## config.mk

```make
export PLATFORM = asap7
export DESIGN_NAME = adder_sequencer
export DESIGN_NICKNAME = d
export VERILOG_FILES = /design/src/rtl/adder_seq_pkg.sv /design/src/rtl/adder88.sv /design/src/rtl/rr_arb2.sv /design/src/rtl/adder_sequencer.sv
export SDC_FILE = /design/constraint.sdc
export NUM_CORES = 1
export LEC_CHECK = 0
export BUFFER_PORTS_ARGS = -buffer_cell BUFx2_ASAP7_75t_R
export CAP_MARGIN = 20
export CORE_MARGIN = 2.5
export CORE_UTILIZATION = 57
export CORNER = WC
export CTS_CLUSTER_DIAMETER = 15
export DETAILED_ROUTE_END_ITERATION = 7
export PLACE_DENSITY = 0.87
export SYNTH_ARGS = -nofsm -noshare
export SYNTH_HDL_FRONTEND = slang
export SYNTH_SLANG_ARGS = --single-unit
```

## constraint.sdc

```tcl
# times in ps, capacitances in fF
create_clock -name clk -period 806 [get_ports clk]
set_input_delay 40.3 -clock clk [delete_from_list [all_inputs] [get_ports clk]]
set_output_delay 40.3 -clock clk [all_outputs]
set_load 2 [all_outputs]
```

## src/rtl/adder_seq_pkg.sv

```systemverilog
// Shared types and constants for the byte-serial add/subtract sequencer.
package adder_seq_pkg;
   localparam int   BYTE_W = 8;
   localparam logic OP_ADD = 1'b0;
   localparam logic OP_SUB = 1'b1;

   typedef enum logic [1:0] {IDLE, RUN, DONE} state_t;
endpackage

```

## src/rtl/adder88.sv

```systemverilog
// 8-bit adder with carry in/out; the sequencer's only arithmetic resource.
module adder88 (
   output logic       cout,
   output logic [7:0] z,
   input  logic [7:0] a,
   input  logic [7:0] b,
   input  logic       cin
);
   assign {cout, z} = {1'b0, a} + {1'b0, b} + {8'd0, cin};
endmodule

```

## src/rtl/rr_arb2.sv

```systemverilog
// Two-way round-robin arbiter; the pointer moves past the winner on accept.
module rr_arb2 (
   input  logic       clk,
   input  logic       rst,
   input  logic [1:0] req,
   input  logic       accept,
   output logic [1:0] gnt,
   output logic       prio
);
   always_comb begin
      gnt = req;
      if (req == 2'b11) gnt = prio ? 2'b10 : 2'b01;
   end

   // gnt is one-hot when accepted, so gnt[1] is the winner's index
   always_ff @(posedge clk) begin
      if (rst)                  prio <= 1'b0;
      else if (accept && |gnt)  prio <= ~gnt[1];
   end
endmodule

```

## src/rtl/adder_sequencer.sv

```systemverilog
// Multi-byte add/subtract engine: two requesters share one 8-bit adder,
// operands are walked LSB byte first with the carry held between bytes.
module adder_sequencer
   import adder_seq_pkg::*;
#(
   parameter int WORDS = 4
) (
   input  logic                  clk,
   input  logic                  rst,
   input  logic                  req0,
   input  logic                  op0,
   input  logic [BYTE_W*WORDS-1:0] a0,
   input  logic [BYTE_W*WORDS-1:0] b0,
   input  logic                  req1,
   input  logic                  op1,
   input  logic [BYTE_W*WORDS-1:0] a1,
   input  logic [BYTE_W*WORDS-1:0] b1,
   output logic                  ack0,
   output logic                  ack1,
   output logic                  busy,
   output logic                  done,
   output logic [BYTE_W*WORDS-1:0] result,
   output logic                  cout,
   output logic                  owner
);
   localparam int IW = (WORDS > 1) ? $clog2(WORDS) : 1;

   typedef struct packed {
      logic                              op;
      logic [WORDS-1:0][BYTE_W-1:0] a;
      logic [WORDS-1:0][BYTE_W-1:0] b;
   } opnd_t;

   state_t                       state;
   opnd_t                        cur;
   logic                         carry;
   logic [IW-1:0]                idx;
   logic [WORDS-1:0][BYTE_W-1:0] acc, acc_nxt;
   logic [1:0]                   gnt;
   logic                         accept, prio;
   logic [BYTE_W-1:0]            add_a, add_b, add_z;
   logic                         add_co;

   assign accept = (state == IDLE) && (req0 || req1);

   rr_arb2 u_arb (
      .clk    (clk),
      .rst    (rst),
      .req    ({req1, req0}),
      .accept (accept),
      .gnt    (gnt),
      .prio   (prio)
   );

   // subtract feeds ~b; the +1 comes from carry being seeded with op
   assign add_a = cur.a[idx];
   assign add_b = cur.b[idx] ^ {BYTE_W{cur.op}};

   adder88 u_add (
      .cout (add_co),
      .z    (add_z),
      .a    (add_a),
      .b    (add_b),
      .cin  (carry)
   );

   always_comb begin
      acc_nxt      = acc;
      acc_nxt[idx] = add_z;
   end

   always_ff @(posedge clk) begin
      if (rst) begin
         state  <= IDLE;
         ack0   <= 1'b0;
         ack1   <= 1'b0;
         busy   <= 1'b0;
         done   <= 1'b0;
         result <= '0;
         cout   <= 1'b0;
         owner  <= 1'b0;
         carry  <= 1'b0;
         idx    <= '0;
         cur    <= '0;
         acc    <= '0;
      end else begin
         ack0 <= 1'b0;
         ack1 <= 1'b0;
         done <= 1'b0;
         case (state)
            IDLE: if (accept) begin
               cur   <= gnt[1] ? {op1, a1, b1} : {op0, a0, b0};
               carry <= gnt[1] ? op1 : op0;
               owner <= gnt[1];
               idx   <= '0;
               ack0  <= gnt[0];
               ack1  <= gnt[1];
               busy  <= 1'b1;
               state <= RUN;
            end
            RUN: begin
               acc   <= acc_nxt;
               carry <= add_co;
               idx   <= idx + 1'b1;
               if (idx == IW'(WORDS - 1)) begin
                  result <= acc_nxt;
                  cout   <= add_co;
                  done   <= 1'b1;
                  state  <= DONE;
               end
            end
            DONE: begin
               busy  <= 1'b0;
               state <= IDLE;
            end
            default: state <= IDLE;
         endcase
      end
   end
endmodule
```

==> results of run 1 <==
-- cell usage after synthesis (6+ instances only) --
library cell and count:
BUFx6f 6, AO22x1 7, NAND2x1 60, BUFx3 7, AO32x1 65, AOI21x1 23
AO211x2 33, OA21x2 86, AND2x2 38, XNOR2x2 9, AO21x1 28, DFFHQNx1 133
OA211x2 57, AOI211x1 20, BUFx2 102, AND3x1 10, NOR2x1 66, OR3x1 14
OR2x2 12, INVx1 58
-- critical path, stage by stage, from the launching register on --
cell	delay (ps)
DFFHQNx2	158
BUFx2	99
NAND2x1	36
OA211x2	52
OR2x2	35
XNOR2x2	56
FAx1	67
AOI221x1	94
OR3x1	61
OA211x2	54
-- sequential cells by signal, indices dropped and copies added, names as in the netlist, 2 cells and up --
register  cells
cur          65
result       32
acc          24
idx           2
state         2
-- kinds of logic (layout without fill, tap and decap cells) --
| family | count (synthesis) | in the layout | share of synthesized area [%] |
|---|---|---|---|
| AO/OA/AOI/OAI | 338 | 338 | 37.2 |
| AND/OR/NAND/NOR | 209 | 209 | 16.1 |
| buffers and inverters | 180 | 408 | 10.9 |
| flip-flops | 133 | 133 | 33.5 |
| XOR/XNOR | 11 | 11 | 1.52 |
| adder cells (fa/ha/maj) | 6 | 6 | 0.805 |
-- area by class of cell --
type / count / area, µm² / share of cell area, %
Multi-Input combinational cell: 564 / 64.4 / 46.6
Clock buffer: 23 / 4.80 / 3.47
Clock inverter: 9 / 1.14 / 0.823
Inverter: 60 / 2.78 / 2.01
Timing Repair Buffer: 316 / 23.2 / 16.8
Tap cell: 104 / 3.03 / 2.19
Sequential cell: 133 / 38.8 / 28.1
-- layer usage --
| metal | up-vias | share of wire [%] |
|---|---|---|
| M6 | 2 | 0 |
| M7 | - | 0.037 |
| M5 | 2 | 6.6 |
| M3 | 616 | 48 |
| M2 | 4731 | 34 |
| M1 | 3538 | - |
| M4 | 122 | 11 |
-- stage by stage --
stage | hold WS [ps] | setup slack [ps] | instances | power (mW) | area, µm²
floorplan | 75.6 | 38.5 | 877 | 0.286 | 116
global placement | 78.0 | 98.0 | 1044 | 0.298 | 123
detailed placement | 77.9 | 88.2 | 1044 | 0.299 | 123
CTS | 6.12 | 82.4 | 1209 | 0.477 | 138
global route | 3.98 | 54.2 | 1209 | 0.490 | 138
finish | 9.94 | 74.2 | 1209 | 0.478 | 138
-- power by group --
group | switching [mW] | leakage (nW) | internal, mW | total, mW
sequential | 0.00902 | 353 | 0.168 | 0.177
clock | 0.0675 | 115 | 0.103 | 0.170
combinational | 0.0616 | 1270 | 0.0675 | 0.130
-- final timing paths --
kind                end  slack (ps)  depth (start not counted)
max reg2reg      acc[6]          74                          9
max              acc[6]          74                          9
min reg2reg  result[20]          78                          1
min             cur[64]          10                          5
-- repair_timing --
item,4_1_cts,5_1_grt
setup buffers,0,0
hold endpoints to repair,68,0
resized for setup,0,0
hold buffers,133,0
==> results.md, run 1 <==
* Outcome: finished clean
* CTS clk-pin slew, worst paths at approximately 24 ps
* # IOs at ~170
* First-pass GRT wire length at approximately 4.2 mm
* CTS Sinks at roughly 130
* HPWL after DPL at 1.94 mm
* DR WL M3 at roughly 1.3 mm
* Total global-route track usage at about 8.6%
* Worst-path maximum fanout at 25
* Synth-to-layout area growth at 19.2%
* Via count at 9011
* Most common cell after layout, fill and taps aside: BUFx2
* Data arrival, critical path at between 800 and 900 ps
* TritonRoute pass-1 iters at 4
* GR peak layer: M2
* Setup tns final at 0 ps
* Core ar. at ~200 µm²
* Clock skew at around 8.0 ps
* Crit path time final at roughly 730 ps
* Netlist Area Pre-Place at ~120 µm²
* Slew margin rel. at 3.92%
* P per Cell Area at 3460 nW/µm²
* Starting Density at approximately three fifths
* CTS buffer count at 17
* Routed Antenna Nets at 0
* Async S/R FF share, synth at 0%
* Synth top area cells: DFFHQNx1, OA21x2, AO211x2
* YS warnings at 1
* Final core occ at roughly 69%
* Worst min path class: input pin to register
* F_max at about 1400 MHz
* Crit start category: register
* Leak pwr at 1740 nW
* Worst slew pin tran at roughly 310 ps
* Critical path class: register to register
* VDD IR-drop max at about 1400 µV
* Rows at 52
* # nets final at 1228
* Area of the die at ~370 µm²
* M4 GRT Util at 4.03%
* H-tree level count at 4
* Final wirelength at 2.70 mm
* Ratio of cells with drive above 1 in the final layout at between 50% and 60%
* FILL cells at around 860
* Root buffer cell: BUFx4
* Number of remaining DRC errors at 0
* Hold path start: op1
* Via density at approximately 7.5
* Gr ovfl total at 0
* Routed length on M4 at approximately 300 µm
* Part of the cycle the worst path needs at just over 90%
* Post-synth top area share at between 30% and 40%
* Iteration-0 DRC Markers at 291
* Die width at 19.3 µm
* Fin. Hold Viols at 0
* Seq/Total Area, Yosys at between 30% and 40%
* GR Layer Usage M3 at 17.2%
* Max-cap violations at 0
* Die Ht at between 15 and 20 µm
* DRT M2 WL at 919 µm
* CTS tree: done
* Top FF cell, synth: DFFHQNx1
* Drt wl/cell at about 2.2 µm
* Number of global-route vias before repair at between 8000 and 9000
* Reg-to-reg startpoint: idx[0]
* RePlAce Congestion at roughly 0.59
* Post-synth top area cell: DFFHQNx1
* Clock latency on the worst-skew pair at around 120 ps
* Critical Path Source: idx[0]
* RSZ-0062 raised after global routing: no
* Seq cells post-synth at ~130
* Clk buf depth at 2
* Most frequent cells in the layout: BUFx2, DFFHQNx1, OA21x2
* Post-synthesis cell count at between 800 and 900
* Largest net degree at the start of global routing at 90
* Antenna cells at 0
* Avg Cell Area, Syn at around 0.13 µm²
* Yosys cell types at between 40 and 50
* Final setup fails at 0
* Post-synthesis net count at 1013
* M2 global-route usage at 17.2%
* Port Buffers at 171
* Data required time at the worst endpoint at around 920 ps
* Final Max Tran Viols at 0
* Crit path capture type: register
Note: power is estimated with default switching activity, not from simulation.
==> run 2: changes to the inputs <==
- CORE_UTILIZATION: 57 -> 50
- PLACE_DENSITY: 0.87 -> 0.78
==> run 2 against run 1 <==
  * Final area grew 0.12%
  * Critical path type unchanged
  * Combinational power hardly changed
  * Routed wire length is 2.6% lower
  * Largest cell class unchanged
  * Highest routed layer is now M5
==> results.md, run 2 (synthesis gave the netlist of run 1 again) <==
* Max reg flops at 65
* Sequential power share at approximately 37%
* Routed Antenna Nets at 0
* Placed inst area at between 100 and 150 µm²
* Number of global-route vias before repair at 8205
* WP buf/inv at 2
* F_max at roughly 1300 MHz
* Core ar. at between 200 and 250 µm²
* Fin. Hold Viols at 0
* Total global-route track usage at under 10%
* CP max stage cell: DFFHQNx2
* Most common cell after layout, fill and taps aside: BUFx2
* DR WL M3 at 1.23 mm
* CTS clk-pin slew, worst paths at about 22 ps
* PostCTS Resize Cnt at 0
* FF/Latch Area at 38.8 µm²
* Outcome: finished clean
* Worst-path cell chain: BUFx2 -> NAND2x1 -> OA211x2 -> AO21x1 -> FAx1 -> INVx1 -> FAx1 -> AOI221x1 -> OR3x1 -> OA211x2
* Clock power frac at between 30% and 40%
* Net Sw Frac at between 20% and 30%
* R2R Setup Slk at 65 ps
* Leak pwr at 1750 nW
* Clk buf depth at 2
* Synth-to-layout area growth at 19.4%
* Rows at 55
* Multi-input gate area at around 64 µm²
* FILL cells at between 1000 and 1500
* Setup tns final at 0 ps
* # nets final at 1229
* RePlAce Congestion at roughly 0.57
* Root buffer cell: BUFx4
* Largest regs: cur x65, result x32, acc x24
* Via density at approximately 7.3
* Register with the most flip-flops: cur
* Starting Density at 51.4%
* First-pass GRT wire length at 4.09 mm
* Data arrival, critical path at between 800 and 900 ps
* # IOs at approximately 170
* Via count at 8863
* Cell family with most CP delay: compound AO/OA/AOI/OAI gates
* Antenna cells at 0
* CTS tree: done
* Die Ht at 20.2 µm
* Number of remaining DRC errors at 0
* Gr ovfl total at 0
* Final Max Tran Viols at 0
* Iteration-0 DRC Markers at 264
* Data required time at the worst endpoint at between 900 and 1000 ps
* VDD IR-drop max at 1640 µV
* Net switching power figure at between 100 and 150 µW
* Most frequent cells in the layout: BUFx2, DFFHQNx1, OA21x2
* Hold path start: op1
* CTS Sinks at around 130
* DRT M2 WL at about 900 µm
* Final setup margin at around 65 ps
* Largest net degree at the start of global routing at between 90 and 100
* Slew margin rel. at 4.29%
* Critical path class: register to register
* Part of the cycle the worst path needs at 92.0%
* Final setup fails at 0
* TritonRoute pass-1 iters at 5
* CP peak stage delay at around 130 ps
* Worst Hold End: cur[64]
* Ratio of cells with drive above 1 in the final layout at 54.2%
* Crit start category: register
* Logic pwr share at between 20% and 30%
* Post-CTS Setup Bufs at 0
* Die width at roughly 20 µm
* Worst min path class: input pin to register
* Port Buffers at ~170
* Final wirelength at 2.63 mm
* Final instance area at roughly 140 µm²
* H-tree level count at 4
* P per Cell Area at between 3000 and 4000 nW/µm²
* HPWL after DPL at 1.93 mm
* Area of the die at approximately 410 µm²
* Max-cap violations at 0
* Crit path time final at 741 ps
* Worst-path maximum fanout at 20
* Reg-to-reg startpoint: idx[0]
* Hold path cells at 5
* Clock skew at roughly 8.8 ps
* Drt wl/cell at 2.16 µm
* R2r worst-path depth at 10
* CTS buffer count at 17
* Clock latency on the worst-skew pair at 124 ps
* Pre-CTS setup slack at roughly 76 ps
* Routed length on M4 at 302 µm
* Worst slew pin tran at about 300 ps
* Int Pwr at ~350 µW
* Crit path capture type: register
* RR Endpoint: acc[6]
* RSZ-0062 raised after global routing: no
-- run 2: changes by cell type in the layout (fill, tap and decap cells not counted), sizes merged --
cell,delta
INV,-5
CKINVDC,-1
BUF,+7
-- run 2: worst max path at each step --
stage,startpoint,end,slack [ps],cells past startpoint
6_report,idx[0],acc[6],65,10
5_1_grt,idx[0],result[30],36,10
4_1_cts,idx[0],acc[6],69,10
3_5_place_dp,idx[0],result[30],76,10
3_3_place_gp,idx[0],acc[6],87,10
2_1_floorplan,idx[0],acc[15],38,16
-- run 2: layout make-up --
| class | instances | area share (%) |
|---|---|---|
| clock buffers | 29 | 4.07 |
| clock inverters | 3 | 0.158 |
| inverters | 60 | 2.01 |
| multi-input cells | 564 | 46.6 |
| flip-flops and latches | 133 | 28.0 |
| well taps | 110 | 2.32 |
| repair buffers | 317 | 16.8 |
-- run 2: power by group through the flow --
stage | combinational, mW | clock, mW | sequential (mW)
floorplan | 0.107 | 0 | 0.180
global placement | 0.116 | 0 | 0.182
detailed placement | 0.117 | 0 | 0.182
CTS | 0.129 | 0.174 | 0.177
global route | 0.135 | 0.180 | 0.178
finish | 0.129 | 0.173 | 0.177
-- run 2: tightest hold or removal path, cell delays in order --
cell     delay, ps
BUFx2           24
NAND2x1         15
AO21x1          34
OA21x2          31
NOR2x1          11
-- run 2: repair_timing --
item                       in CTS  in global routing
hold endpoints to repair       68                  0
setup endpoints to repair       0                  0
hold buffers                  133                  0
-- run 2: layer usage --
metal  vias up  global-route usage, %  share of wire, %
M7           -                      0                 0
M6           0                      0                 0
M5           0                   3.51               6.5
M4         117                   3.93                11
M3         568                   14.5                47
M2        4637                   15.4                35
M1        3541                      -                 -
-- run 2: metrics by stage --
step / hold WS, ps / instances / utilization (%) / total power, mW
CTS: 7.22 / 1216 / 61.4 / 0.480
global placement: 77.8 / 1051 / 54.5 / 0.298
detailed placement: 78.1 / 1051 / 54.5 / 0.299
floorplan: 75.6 / 877 / - / 0.286
global route: 4.34 / 1216 / 61.4 / 0.493
finish: 11.5 / 1216 / 61.4 / 0.479
